**src/rtl/multicycle_control.sv**
```systemverilog
`default_nettype none
// ============================================================================
// Module      : multicycle_control
// Description : Moore FSM control unit for a multi-cycle MIPS datapath with a
//               shared instruction/data memory. One state per cycle, stalls on
//               MemReady, optional bounded wait with a MemTimeout pulse.
//               Define CTRL_JAL_EN to decode opcode 0x03 as JAL.
// Revision    : 1.0 - initial release
// ============================================================================
module multicycle_control #(
    parameter int ALUOP_WIDTH = 3,
    parameter int WAIT_LIMIT  = 0,
    parameter int CNT_WIDTH   = 4
) (
    input  logic                   clk,
    input  logic                   reset,
    input  logic [5:0]             OP,
    input  logic                   MemReady,
    output logic                   PCWrite,
    output logic                   BranchEQ,
    output logic                   BranchNE,
    output logic                   IorD,
    output logic                   MemRead,
    output logic                   MemWrite,
    output logic                   IRWrite,
    output logic                   MemtoReg,
    output logic [1:0]             RegDst,
    output logic                   RegWrite,
    output logic                   ALUSrcA,
    output logic [1:0]             ALUSrcB,
    output logic [1:0]             PCSource,
    output logic [ALUOP_WIDTH-1:0] ALUOp,
    output logic                   IllegalOp,
    output logic                   MemTimeout
);

    localparam logic [ALUOP_WIDTH-1:0] ALU_ADD   = ALUOP_WIDTH'(3'b100);
    localparam logic [ALUOP_WIDTH-1:0] ALU_SUB   = ALUOP_WIDTH'(3'b001);
    localparam logic [ALUOP_WIDTH-1:0] ALU_OR    = ALUOP_WIDTH'(3'b101);
    localparam logic [ALUOP_WIDTH-1:0] ALU_AND   = ALUOP_WIDTH'(3'b010);
    localparam logic [ALUOP_WIDTH-1:0] ALU_LUI   = ALUOP_WIDTH'(3'b110);
    localparam logic [ALUOP_WIDTH-1:0] ALU_FUNCT = ALUOP_WIDTH'(3'b111);

    typedef enum logic [3:0] {
        S_RESET, S_FETCH, S_DECODE, S_EXEC_R, S_WB_ALU, S_EXEC_I, S_WB_IMM,
        S_MEM_ADDR, S_MEM_RD, S_MEM_WB, S_MEM_WR, S_BRANCH, S_JUMP, S_JAL
    } state_t;

    state_t               state_q, state_d;
    logic [5:0]           op_q;
    logic [CNT_WIDTH-1:0] cnt_q, cnt_d;
    logic                 illegal_q, illegal_d;
    logic                 timeout_q;
    logic                 w_is_mem;
    logic                 w_timeout;

    // States that wait on the memory handshake
    assign w_is_mem = (state_q == S_FETCH) || (state_q == S_MEM_RD) || (state_q == S_MEM_WR);

    generate
        if (WAIT_LIMIT > 0) begin : g_timeout
            assign w_timeout = w_is_mem && !MemReady && (cnt_q == CNT_WIDTH'(WAIT_LIMIT));
        end else begin : g_no_timeout
            assign w_timeout = 1'b0;
        end
    endgenerate

    assign IllegalOp  = illegal_q;
    assign MemTimeout = timeout_q;

    // State, latched opcode, wait counter and the registered pulse outputs
    always_ff @(posedge clk or negedge reset) begin
        if (!reset) begin
            state_q   <= S_RESET;
            op_q      <= 6'h00;
            cnt_q     <= '0;
            illegal_q <= 1'b0;
            timeout_q <= 1'b0;
        end else begin
            state_q   <= state_d;
            cnt_q     <= cnt_d;
            illegal_q <= illegal_d;
            timeout_q <= w_timeout;
            if (state_q == S_DECODE) begin
                op_q <= OP;
            end
        end
    end

    // Next state, wait counter update and illegal-opcode detection
    always_comb begin
        state_d   = state_q;
        illegal_d = 1'b0;
        // Counter only runs while stalled in a memory state; any exit
        // (completion or timeout) clears it so the next access starts at 0.
        cnt_d     = '0;
        if (w_is_mem && !MemReady && !w_timeout) begin
            cnt_d = (cnt_q == '1) ? cnt_q : cnt_q + 1'b1;
        end
        case (state_q)
            S_RESET:    state_d = S_FETCH;
            S_FETCH:    if (MemReady) state_d = S_DECODE;
                        else if (w_timeout) state_d = S_FETCH;
            S_DECODE: begin
                case (OP)
                    6'h00:                      state_d = S_EXEC_R;
                    6'h08, 6'h0d, 6'h0c, 6'h0f: state_d = S_EXEC_I;
                    6'h23, 6'h2b:               state_d = S_MEM_ADDR;
                    6'h04, 6'h05:               state_d = S_BRANCH;
                    6'h02:                      state_d = S_JUMP;
`ifdef CTRL_JAL_EN
                    6'h03:                      state_d = S_JAL;
`endif
                    default: begin
                        state_d   = S_FETCH;
                        illegal_d = 1'b1;
                    end
                endcase
            end
            S_EXEC_R:   state_d = S_WB_ALU;
            S_EXEC_I:   state_d = S_WB_IMM;
            S_MEM_ADDR: state_d = (op_q == 6'h23) ? S_MEM_RD : S_MEM_WR;
            S_MEM_RD:   if (MemReady) state_d = S_MEM_WB;
                        else if (w_timeout) state_d = S_FETCH;
            S_MEM_WR:   if (MemReady || w_timeout) state_d = S_FETCH;
            default:    state_d = S_FETCH;
        endcase
    end

    // Control outputs decoded from state and latched opcode only; the sole
    // input term is MemReady qualifying the FETCH-cycle PC/IR loads, so a
    // stalled or timed-out fetch never commits.
    always_comb begin
        PCWrite  = 1'b0;
        BranchEQ = 1'b0;
        BranchNE = 1'b0;
        IorD     = 1'b0;
        MemRead  = 1'b0;
        MemWrite = 1'b0;
        IRWrite  = 1'b0;
        MemtoReg = 1'b0;
        RegDst   = 2'd0;
        RegWrite = 1'b0;
        ALUSrcA  = 1'b0;
        ALUSrcB  = 2'd0;
        PCSource = 2'd0;
        ALUOp    = '0;
        case (state_q)
            S_FETCH: begin
                MemRead = 1'b1;
                IRWrite = MemReady;
                PCWrite = MemReady;
                ALUSrcB = 2'd1;
                ALUOp   = ALU_ADD;
            end
            S_DECODE: begin
                ALUSrcB = 2'd3;
                ALUOp   = ALU_ADD;
            end
            S_EXEC_R: begin
                ALUSrcA = 1'b1;
                ALUOp   = ALU_FUNCT;
            end
            S_WB_ALU: begin
                RegDst   = 2'd1;
                RegWrite = 1'b1;
            end
            S_EXEC_I: begin
                ALUSrcA = 1'b1;
                ALUSrcB = 2'd2;
                case (op_q)
                    6'h0d:   ALUOp = ALU_OR;
                    6'h0c:   ALUOp = ALU_AND;
                    6'h0f:   ALUOp = ALU_LUI;
                    default: ALUOp = ALU_ADD;
                endcase
            end
            S_WB_IMM:   RegWrite = 1'b1;
            S_MEM_ADDR: begin
                ALUSrcA = 1'b1;
                ALUSrcB = 2'd2;
                ALUOp   = ALU_ADD;
            end
            S_MEM_RD: begin
                IorD    = 1'b1;
                MemRead = 1'b1;
            end
            S_MEM_WB: begin
                MemtoReg = 1'b1;
                RegWrite = 1'b1;
            end
            S_MEM_WR: begin
                IorD     = 1'b1;
                MemWrite = 1'b1;
            end
            S_BRANCH: begin
                ALUSrcA  = 1'b1;
                ALUOp    = ALU_SUB;
                PCSource = 2'd1;
                BranchEQ = (op_q == 6'h04);
                BranchNE = (op_q == 6'h05);
            end
            S_JUMP: begin
                PCSource = 2'd2;
                PCWrite  = 1'b1;
            end
`ifdef CTRL_JAL_EN
            // PC already holds PC+4 from FETCH; the ALU recomputes nothing
            // useful here, the link value is routed as PC+4 into $31.
            S_JAL: begin
                PCSource = 2'd2;
                PCWrite  = 1'b1;
                RegDst   = 2'd2;
                RegWrite = 1'b1;
                ALUSrcB  = 2'd1;
                ALUOp    = ALU_ADD;
            end
`endif
            default: ;
        endcase
    end

endmodule
`default_nettype wire

```
**config.mk**
```make
export PLATFORM = ihp-sg13g2
export DESIGN_NAME = multicycle_control
export DESIGN_NICKNAME = d
export VERILOG_FILES = /design/src/rtl/multicycle_control.sv
export SDC_FILE = /design/constraint.sdc
export NUM_CORES = 1
export LEC_CHECK = 0
export ABC_AREA = 1
export BUFFER_PORTS_ARGS = -buffer_cell sg13g2_buf_2
export CAP_MARGIN = 25
export CORE_UTILIZATION = 25
export CTS_BUF_LIST = sg13g2_buf_8
export CTS_CLUSTER_DIAMETER = 100
export DETAILED_ROUTE_END_ITERATION = 8
export SLEW_MARGIN = 20
export SYNTH_ARGS = -nofsm -noshare
export SYNTH_HDL_FRONTEND = slang
export SYNTH_SLANG_ARGS = --single-unit
```
**constraint.sdc**
```tcl
create_clock -name clk -period 1.2 [get_ports clk]
set_input_delay 0.24 -clock clk [delete_from_list [all_inputs] [get_ports clk]]
set_output_delay 0.24 -clock clk [all_outputs]
set_load 0.005 [all_outputs]
```
== Yosys cells after proc, flatten, opt, wreduce, memory -nomap -nowiden ==
Cells that the tools add are included.

* Input bits: 9
* Logic and storage cells: 68
* Flip-flop bits (word level): 11

* Equality and inequality tests: 30
* Mux-type cells: 23
* Reduce and logical (&&, ||, !) cells: 12

{| class="wikitable"
|+ Operators with widths
! operator !! number
|-
| == test 6 x 4 -> 1 bit, second input constant || 7
|-
| case mux 4 bit (7 select lines) || 1
|-
| == test 6 x 3 -> 1 bit, second input constant || 4
|-
| == test 4 bit, second input constant || 5
|-
| case mux 4 bit (5 select lines) || 1
|-
| == test 6 bit, second input constant || 3
|-
| == test 4 x 3 -> 1 bit, second input constant || 4
|-
| 2-to-1 mux 1 bit || 12
|-
| 2-to-1 mux 4 bit || 3
|-
| case mux 3 bit (4 select lines) || 1
|-
| OR reduction 10 bit || 1
|-
| OR reduction 2 bit || 5
|-
| case mux 3 bit (3 select lines) || 1
|-
| == test 4 x 2 -> 1 bit, second input constant || 2
|-
| OR reduction 4 bit || 2
|-
| == test 6 x 2 -> 1 bit, second input constant || 1
|-
| logical NOT 6 bit || 1
|-
| != test 2 bit, second input constant || 3
|-
| case mux 2 bit (3 select lines) || 1
|-
| OR reduction 3 bit || 2
|-
| == test 4 x 1 -> 1 bit, second input constant || 1
|-
| case mux 2 bit (2 select lines) || 1
|-
| AND reduction 3 bit || 1
|-
| 2-to-1 mux 2 bit || 1
|-
| case mux 1 bit (2 select lines) || 1
|}

== Depth between registers and ports, before layout ==
Gate-level depths: netlist of the first run.

* Depth after elaboration: 4
* Mapped depth: 8

== Least setup slack after synthesis of the first run ==
Ideal clock, no wire load.

* Kind: reg-to-output
* From: reg state_q[0]
* To: out ALUOp[0]
* Arrival time: 0.726 ns
* Setup slack: 0.234 ns
* Data required time: 0.960 ns
* Cell stages (with the launch flop): 7
* Cells stage by stage: dfrbpq_1 inv_4 nor2_1 nand2_1 nor2_1 nand2b_1 o21ai_1

* Word-level cells in the longest chain between the ends: 3

{| class="wikitable"
|+ RTL lines
! what !! line !! text
|-
| start: declaration || 49 || <nowiki>state_t state_q, state_d;</nowiki>
|-
| start signal: assignment || 80 || <nowiki>state_q <= state_d;</nowiki>
|-
| == test 4 x 1 -> 1 bit, or another cell as far along || 148 || <nowiki>case (state_q)</nowiki>
|-
| OR reduction 3 bit (no source line) || - ||
|-
| case mux 3 bit (4 select lines) (*) || 148 ||
|-
| end: declaration || 32 || <nowiki>output logic [ALUOP_WIDTH-1:0] ALUOp,</nowiki>
|}

Every way passes the cells marked *; elsewhere a longest branch is shown, timed or not.

== Worst setup path after layout of the first run ==
* From: reg state_q[3]
* To: out ALUOp[0]

The elaborated chain is that of the path after synthesis.

==> metrics, run 1 <==
status finished, final reports clean; initial antenna violation count 0; Setup crit end kind output port; Synth area leaders dfrbpq_1, nand2_1, nor2_1; worst slew pin tran just over 0.2 ns; pin count of the biggest net entering global routing 9; critical path arrival between 0.9 and 1 ns; DRT Metal2 WL between 1500 and 2000 microns; DP HPWL 2560 microns; H-Tree Depth 1; post-route setup TNS 0 ns; First-pass DRT Iterations 4; Starting Density 0.258; CTS Buffer Depth 2; I/O Buffers 27; Layout area overhead 27.3%; Core ar. a little under 6000 sq um; Pwr Total ~2 mW; num rows 20; max-fanout violation count 0; PD cells just over 1000 nW/um^2; crit path cell chain nor2_2 -> nand2_1 -> nor2_1 -> nand2b_1 -> o21ai_1 -> buf_2; post-place instance area roughly 1800 sq um; dpl ws around 0.06 ns; Netlist Area Pre-Place between 1500 and 2000 sq um; Syn Inst Count roughly 130; Hold Crit Class input pin to asynchronous set/reset pin; Max VDD drop roughly 3.5 mV; diodes inserted 0; Post-synth top cells nand2_1, nor2_1, inv_1, nand3_1, dfrbpq_1; number of remaining DRC errors 0; CTS Sinks 11; Ys Warns 1; Setup violations, final 0; CP Class flop to output port; CTS clock-pin slew for the worst setup and hold paths 0.03 ns; Synth cell types 24; cell area after layout about 1900 sq um; FF-to-FF setup slack around 0.11 ns; final hold vios 0; n_taps 0; Leak ~250 nW; Die W 113 microns; most area-hungry cell type in the Yosys netlist dfrbpq_1; DR WL/cell 18.0 microns; Root Driver buf_8; vias per inst roughly 5; CTS tree built; Max Freq about 0.85 GHz; DRT iter0 DRCs 59; post-synthesis sequential area ratio 0.357; gr ovfl total 0; R2R Path Start state_q[1]; reg2reg end op_q[0]; Metal3 wire len 1420 microns; Metal4 wire len roughly 40 microns; top_reg_cell synth dfrbpq_1; Max Clock Skew between 0.0015 and 0.002 ns; Max Cap Violations 0; final worst path period share 0.975; Final #Nets 183; ANT nets after route 0; Worst setup SP type flop; clock latency on the worst-skew pair 0.13 ns; Final WS setup roughly 0.030 ns; Yosys top cell area share 0.357; # IOs 30; die height between 100 and 150 microns; min Tclk post-route ~1.2 ns; count leader, synth nand2_1; global-route wire length before repair 4780 microns; CTS Buf Count 3; critical path required time 0.96 ns; Fillers 425; Routed WL roughly 3100 microns; vias in the first global route between 800 and 900; Global Route Usage Sum 0.0335; r2r worst-path depth 8; via count of the routed design approximately 890; die footprint around 13000 sq um; CP max FO 6; GPL Wtd Cong 0.475; CP max stage delay ~0.22 ns; Slew Limit Headroom 0.918; final hold slack 0.300 ns; share of layout cells above drive strength 1 0.266; max-slew violations 0; Synth Register Bits 11; unrepaired setup endpoints after global routing yes; Syn Area/Cell roughly 12 sq um; slowest cell on the critical path dfrbpq_2
[where the power goes]
group	switching [mW]	internal, mW	total, mW
combinational	0.479	0.391	0.870
clock	0.0870	0.186	0.274
sequential	0.0840	0.745	0.829
[cells by family after synthesis]
group           Yosys count  share of synthesized area
other cells               1                    0.00481
buf+inv                  21                      0.111
mux                       1                     0.0120
simple gates             80                      0.427
flops                    11                      0.357
compound gates           14                     0.0878
[state kept, by name (all words and copies together) (netlist names)]
name / cells
IllegalOp: 1
state_q: 4
op_q: 6
[layout make-up]
class | count | area (sq um) | share of cell area
flip-flops and latches | 11 | 546 | 0.284
multi-input cells | 95 | 806 | 0.420
repair buffers | 44 | 372 | 0.194
clock inverters | 1 | 5.44 | 0.00284
clock buffers | 3 | 70.8 | 0.0369
inverters | 17 | 105 | 0.0548
tie cells | 2 | 14.5 | 0.00756
[worst max path at each step]
stage | start | to | cells past startpoint
after detailed placement | state_q[0] | ALUOp[1] | 7
after global placement | state_q[0] | ALUOp[1] | 7
after floorplan | state_q[0] | ALUOp[0] | 6
after global routing | state_q[3] | ALUOp[0] | 6
final | state_q[3] | ALUOp[0] | 6
after CTS | state_q[0] | ALUOp[1] | 7
[placed cells by master, fill, tap and decap left out]
master / n
buf_8: 3
nand2_1: 28
o21ai_1: 9
nand4_1: 2
nor4_1: 1
nand2_2: 1
buf_1: 15
nand3_1: 13
inv_4: 2
dfrbpq_2: 4
tielo: 2
nand2b_1: 1
inv_1: 15
dfrbpq_1: 7
mux2_1: 1
nor3_2: 1
a21oi_1: 4
or2_1: 1
nor2b_1: 3
and2_1: 1
buf_2: 29
nor2_1: 23
nor3_1: 1
a21oi_2: 1
inv_2: 1
nor2_2: 4
[timing repair]
action                                  4_1_cts  5_1_grt
endpoints found under the setup margin        5        5
hold buffers                                  0        0
pin swaps                                     0        5
setup buffers                                 0       10
resized for setup                             4        3
[through the flow]
step / utilization / std cells
floorplan: - / 129
global placement: 0.300 / 159
detailed placement: 0.300 / 159
CTS: 0.314 / 163
global route: 0.329 / 173
finish: 0.329 / 173
[critical path, delay by kind of cell, from the launching register on]
kind | cells | cell delay, ns
buffers and inverters | 1 | 0.09
flip-flops | 1 | 0.22
AO/OA/AOI/OAI | 1 | 0.10
AND/OR/NAND/NOR | 4 | 0.40
[layer usage]
layer | track usage | share of wire | vias up
Metal4 | 0 | 0.013 | 0
Metal1 | - | - | 500
Metal5 | 0 | 0 | -
Metal3 | 0.0538 | 0.45 | 7
Metal2 | 0.0837 | 0.53 | 380
Power figures use the tool's default switching activity.
==> run 2, diff against run 1 <==
--- a/config.mk
+++ b/config.mk
@@ -8,10 +8,13 @@
 export ABC_AREA = 1
 export BUFFER_PORTS_ARGS = -buffer_cell sg13g2_buf_2
 export CAP_MARGIN = 25
+export CELL_PAD_IN_SITES_DETAIL_PLACEMENT = 1
+export CELL_PAD_IN_SITES_GLOBAL_PLACEMENT = 1
 export CORE_UTILIZATION = 25
 export CTS_BUF_LIST = sg13g2_buf_8
 export CTS_CLUSTER_DIAMETER = 100
 export DETAILED_ROUTE_END_ITERATION = 8
+export PLACE_DENSITY_LB_ADDON = 0.1
 export SLEW_MARGIN = 20
 export SYNTH_ARGS = -nofsm -noshare
 export SYNTH_HDL_FRONTEND = slang
==> metrics, run 2 (same netlist as run 1, synthesis figures left out) <==
number of remaining DRC errors 0 (unchanged); n_taps 0 (unchanged); diodes inserted 0 (unchanged); Die W 113 microns (unchanged); ANT nets after route 0 (unchanged); critical path required time 0.96 ns (about the same); H-Tree Depth 1 (unchanged); Worst setup SP type flop (unchanged); DRT iter0 DRCs 33 (was 59); unrepaired setup endpoints after global routing yes (unchanged); First-pass DRT Iterations 4 (unchanged); gr ovfl total 0 (unchanged); PD cells 1050 nW/um^2 (was 1030 nW/um^2); Max Clock Skew 0.00119 ns (was 0.00185 ns); worst slew pin tran 0.230 ns (was 0.206 ns); Root Driver buf_8 (unchanged); Max Freq 0.888 GHz (was 0.854 GHz); vias per inst 5.38 (was 5.13); register name with the most flops op_q (unchanged); global-route wire length before repair 5670 microns (was 4780 microns); Routed WL 3550 microns (was 3120 microns); Final #Nets 176 (was 183); Hold Crit Class input pin to flop (was input pin to asynchronous set/reset pin); DR WL/cell 21.4 microns (was 18.0 microns); num rows 20 (unchanged); DP HPWL 3070 microns (was 2560 microns); Non-Filler Instances 166 (was 173); Cell Count Post-Placement 160 (was 159); initial antenna violation count 0 (unchanged); Setup violations, final 0 (unchanged); CP max FO 7 (was 6); Global Route Usage Sum 0.0394 (was 0.0335); CTS tree built (unchanged); die height 113 microns (unchanged); r2r worst-path depth 7 (was 8); hold_buf cts 0 (unchanged); share of layout cells above drive strength 1 0.271 (was 0.266); Setup crit end kind output port (unchanged); min Tclk post-route 1.13 ns (was 1.17 ns); pin count of the biggest net entering global routing 9 (unchanged); die footprint 12700 sq um (unchanged); vias in the first global route 983 (was 865); post-place instance area 1760 sq um (was 1750 sq um); Core ar. 5840 sq um (unchanged); I/O Buffers 27 (unchanged); status finished, final reports clean (unchanged); Pwr Total 1.96 mW (was 1.97 mW); # IOs 30 (unchanged); Layout area overhead 23.9% (was 27.3%); critical path arrival 0.89 ns (was 0.93 ns); final hold slack 0.301 ns (was 0.300 ns); CTS clock-pin slew for the worst setup and hold paths 0.03 ns (about the same); Max Cap Violations 0 (unchanged); Worst Hold Depth 3; max-fanout violation count 0 (unchanged); cell area after layout 1870 sq um (was 1920 sq um); commonest non-fill, non-tap cell in the layout buf_2 (unchanged); CTS Buf Count 3 (unchanged); FF-to-FF setup slack 0.19 ns (was 0.11 ns); CTS Buffer Depth 2 (unchanged); via count of the routed design 893 (was 887); Slew Limit Headroom 0.908 (was 0.918); CP Class flop to output port (unchanged); Starting Density 0.258 (unchanged); CTS Sinks 11 (unchanged); clock latency on the worst-skew pair 0.12 ns (was 0.13 ns); Layout Utilization 0.320 (was 0.329); GPL Wtd Cong 0.473 (was 0.475); Max VDD drop 3.91 mV (was 3.54 mV); leading cell types in the layout, fill and taps excluded buf_2, nand2_1, nor2_1 (unchanged); Leak 238 nW (was 249 nW); final worst path period share 0.938 (was 0.975); final hold vios 0 (unchanged); max reg flops 6 (unchanged); max-slew violations 0 (unchanged)
[run 2: cell types whose count changed in the layout (fill, tap and decap cells not counted)]
cell | before | now
buf_1 | 15 | 9
buf_2 | 29 | 28
dfrbpq_1 | 7 | 8
dfrbpq_2 | 4 | 3
nand2_1 | 28 | 27
nand2_2 | 1 | 2
[run 2: cell type report]
cell class	count	area, sq um
Clock inverter	1	5.44
Inverter	17	105
Tie cell	2	14.5
Timing Repair Buffer	37	319
Fill cell	466	3970
Clock buffer	3	70.8
Multi-Input combinational cell	95	809
Sequential cell	11	544
[run 2: path summary, 6_finish.rpt]
check	from	endpoint
worst max-delay path	state_q[2]	BranchEQ
worst min-delay path	OP[5]	op_q[5]
worst max register to register	state_q[2]	op_q[1]
worst min register to register	op_q[5]	op_q[5]
max in group asynchronous	reset	op_q[3]
min in group asynchronous	reset	state_q[3]
[run 2: timing repair]
item	in CTS	in global routing
setup buffers	0	2
resized for setup	3	4
setup endpoints to repair	3	7
pin swaps	0	2
[run 2: per-layer routing]
layer | track usage | vias up | routed length [microns]
Metal1 | - | 489 | -
Metal2 | 0.0978 | 402 | 1820
Metal3 | 0.0639 | 2 | 1720
Metal4 | 0 | 0 | 3
Metal5 | 0 | - | 0
[run 2: worst max-delay path, cell delays in order, from the launching register on]
cell and delay [ns]:
dfrbpq_1 0.21, inv_4 0.06, nand3_1 0.10, nor2_2 0.08, nand4_1 0.14, nor2_1 0.08
buf_2 0.09
[run 2: stage by stage]
stage | setup slack (ns) | TNS (ns)
5_1_grt | -0.0108 | -0.0108
3_3_place_gp | 0.119 | 0
4_1_cts | 0.00212 | 0
6_report | 0.0744 | 0
2_1_floorplan | 0.234 | 0
3_5_place_dp | 0.0715 | 0
[run 2: power by group]
group / total, mW / switching [mW] / internal (mW)
registers: 0.847 / 0.104 / 0.743
logic: 0.843 / 0.475 / 0.368
clock network: 0.274 / 0.0875 / 0.186
==> run 3, diff against run 2 <==
--- a/config.mk
+++ b/config.mk
@@ -7,10 +7,9 @@
 export LEC_CHECK = 0
 export ABC_AREA = 1
 export BUFFER_PORTS_ARGS = -buffer_cell sg13g2_buf_2
-export CAP_MARGIN = 25
 export CELL_PAD_IN_SITES_DETAIL_PLACEMENT = 1
 export CELL_PAD_IN_SITES_GLOBAL_PLACEMENT = 1
-export CORE_UTILIZATION = 25
+export CORE_UTILIZATION = 38
 export CTS_BUF_LIST = sg13g2_buf_8
 export CTS_CLUSTER_DIAMETER = 100
 export DETAILED_ROUTE_END_ITERATION = 8
==> metrics, run 3 (same netlist as run 1, synthesis figures left out) <==
status complete, but fails checks (was finished, final reports clean); failing checks setup timing; # IOs 30 (unchanged); Layout Utilization 0.526 (was 0.320); First-pass DRT Iterations 4 (unchanged); share of layout cells above drive strength 1 0.268 (was 0.271); Worst Hold Depth 3 (unchanged); Global Route Usage Sum 0.0550 (was 0.0394); Psw 738 uW (was 666 uW); diodes inserted 0 (unchanged); Comb power frac 0.469 (was 0.429); unrepaired setup endpoints after global routing yes (unchanged); DR WL/cell 22.2 microns (was 21.4 microns); CP Class flop to output port (unchanged); Setup violations, final 1 (was 0); final hold slack 0.299 ns (was 0.301 ns); via count of the routed design 953 (was 893); CTS Buffer Depth 2 (unchanged); DRT iter0 DRCs 46 (was 33); Net Sw Frac 0.350 (was 0.339); CTS tree built (unchanged); DP HPWL 2980 microns (was 3070 microns); min Tclk post-route 1.20 ns (was 1.13 ns); Final #Nets 189 (was 176); max-slew violations 0 (unchanged); worst slew pin tran 0.212 ns (was 0.230 ns); critical path arrival 0.96 ns (was 0.89 ns); clock latency on the worst-skew pair 0.12 ns (about the same); global-route wire length before repair 5880 microns (was 5670 microns); Final WS setup -0.00213 ns (was 0.0744 ns); num rows 16 (was 20); Routed WL 3980 microns (was 3550 microns); Cell Count Post-Placement 160 (unchanged); Hold Path Sink op_q[5] (unchanged); Slew Limit Headroom 0.915 (was 0.908); CTS Sinks 11 (unchanged); number of remaining DRC errors 0 (unchanged); Hold Crit Class input pin to flop (unchanged); R2R Path Start state_q[2] (unchanged); Root Driver buf_8 (unchanged); Flop pwr share 0.403 (was 0.431); register name with the most flops op_q (unchanged); hold_sp OP[5] (unchanged); initial antenna violation count 0 (unchanged); gr ovfl total 0 (unchanged); Max VDD drop 10.2 mV (was 3.91 mV); GPL Wtd Cong 0.492 (was 0.473); Leak 98.9 nW (was 238 nW); final hold vios 0 (unchanged); Core ar. 3770 sq um (was 5840 sq um); area of the multi-input gates 813 sq um (was 809 sq um); post-place instance area 1770 sq um (was 1760 sq um); r2r worst-path depth 10 (was 7); CTS clock-pin slew for the worst setup and hold paths 0.03 ns (about the same); CP max FO 5 (was 7); Pwr Total 2.11 mW (was 1.96 mW); clock share of power 0.128 (was 0.140); n_taps 0 (unchanged); dpl ws 0.0780 ns (was 0.0715 ns); H-Tree Depth 1 (unchanged); Starting Density 0.400 (was 0.258); leading cell types in the layout, fill and taps excluded nand2_1, buf_2, nor2_1, buf_1, inv_1 (was buf_2, nand2_1, nor2_1); PD cells 1060 nW/um^2 (was 1050 nW/um^2); reg2reg end state_q[3] (was op_q[1]); Storage cell area 546 sq um (was 544 sq um); max reg flops 6 (unchanged); Max Freq 0.832 GHz (was 0.888 GHz); Max Clock Skew 0.000561 ns (was 0.00119 ns); Fillers 318 (was 466); CTS Buf Count 3 (unchanged); final worst path period share 1.00 (was 0.938); Setup crit end kind output port (unchanged); Internal 1.37 mW (was 1.30 mW); Worst setup SP type flop (unchanged); I/O Buffers 27 (unchanged); cell area after layout 1980 sq um (was 1870 sq um); ANT nets after route 0 (unchanged); Die W 98.0 microns (was 113 microns); die height 98.0 microns (was 113 microns); critical path required time 0.96 ns (about the same); die footprint 9600 sq um (was 12700 sq um); Layout area overhead 31.6% (was 23.9%); Max Cap Violations 0 (unchanged); FF-to-FF setup slack 0.11 ns (was 0.19 ns); post-route setup TNS -0.00213 ns (was 0 ns); pin count of the biggest net entering global routing 9 (unchanged); max-fanout violation count 0 (unchanged); vias per inst 5.32 (was 5.38); vias in the first global route 1008 (was 983); Non-Filler Instances 179 (was 166)
## run 3: worst max path at each step
stage	startpoint	depth (start not counted)	slack (ns)	end
after floorplan	state_q[0]	6	0.23	ALUOp[0]
after global placement	state_q[0]	6	0.13	PCWrite
after global routing	state_q[2]	7	-0.11	ALUOp[2]
final	state_q[2]	7	-0.002	ALUOp[2]
after CTS	state_q[2]	6	0.003	BranchEQ
after detailed placement	state_q[0]	6	0.08	PCWrite
## run 3: critical path, cell delays in order, from the launching register on
cell and delay, ns:
dfrbpq_2 0.20, inv_4 0.04, buf_1 0.09, nand2_1 0.10, nor3_2 0.15, inv_1 0.10
nand4_1 0.06, buf_2 0.08
## run 3: timing repair
| item | CTS | global route |
|---|---|---|
| hold buffers | 0 | 0 |
| endpoints found under the hold margin | 0 | 0 |
| pin swaps | 2 | 4 |
| setup buffers | 3 | 12 |
| gates resized for setup | 4 | 6 |
| setup endpoints to repair | 5 | 6 |
## run 3: power groups by stage
stage | clock network, mW | registers [mW] | logic [mW]
final | 0.270 | 0.850 | 0.989
after global routing | 0.287 | 0.864 | 1.12
after CTS | 0.273 | 0.851 | 0.875
after detailed placement | 0 | 0.846 | 0.843
after global placement | 0 | 0.839 | 0.814
after floorplan | 0 | 0.810 | 0.540
## run 3: layer usage
layer | track usage | vias up | wire length, microns
Metal2 | 0.148 | 432 | 2280
Metal4 | 0 | 0 | 96
Metal3 | 0.0809 | 8 | 1600
Metal5 | 0 | - | 0
Metal1 | - | 513 | -
## run 3: layout make-up
type | instances | area share
clock buffers | 3 | 0.0356
clock inverters | 1 | 0.00274
inverters | 17 | 0.0539
multi-input cells | 95 | 0.410
flip-flops and latches | 11 | 0.275
tie cells | 2 | 0.00731
repair buffers | 50 | 0.216
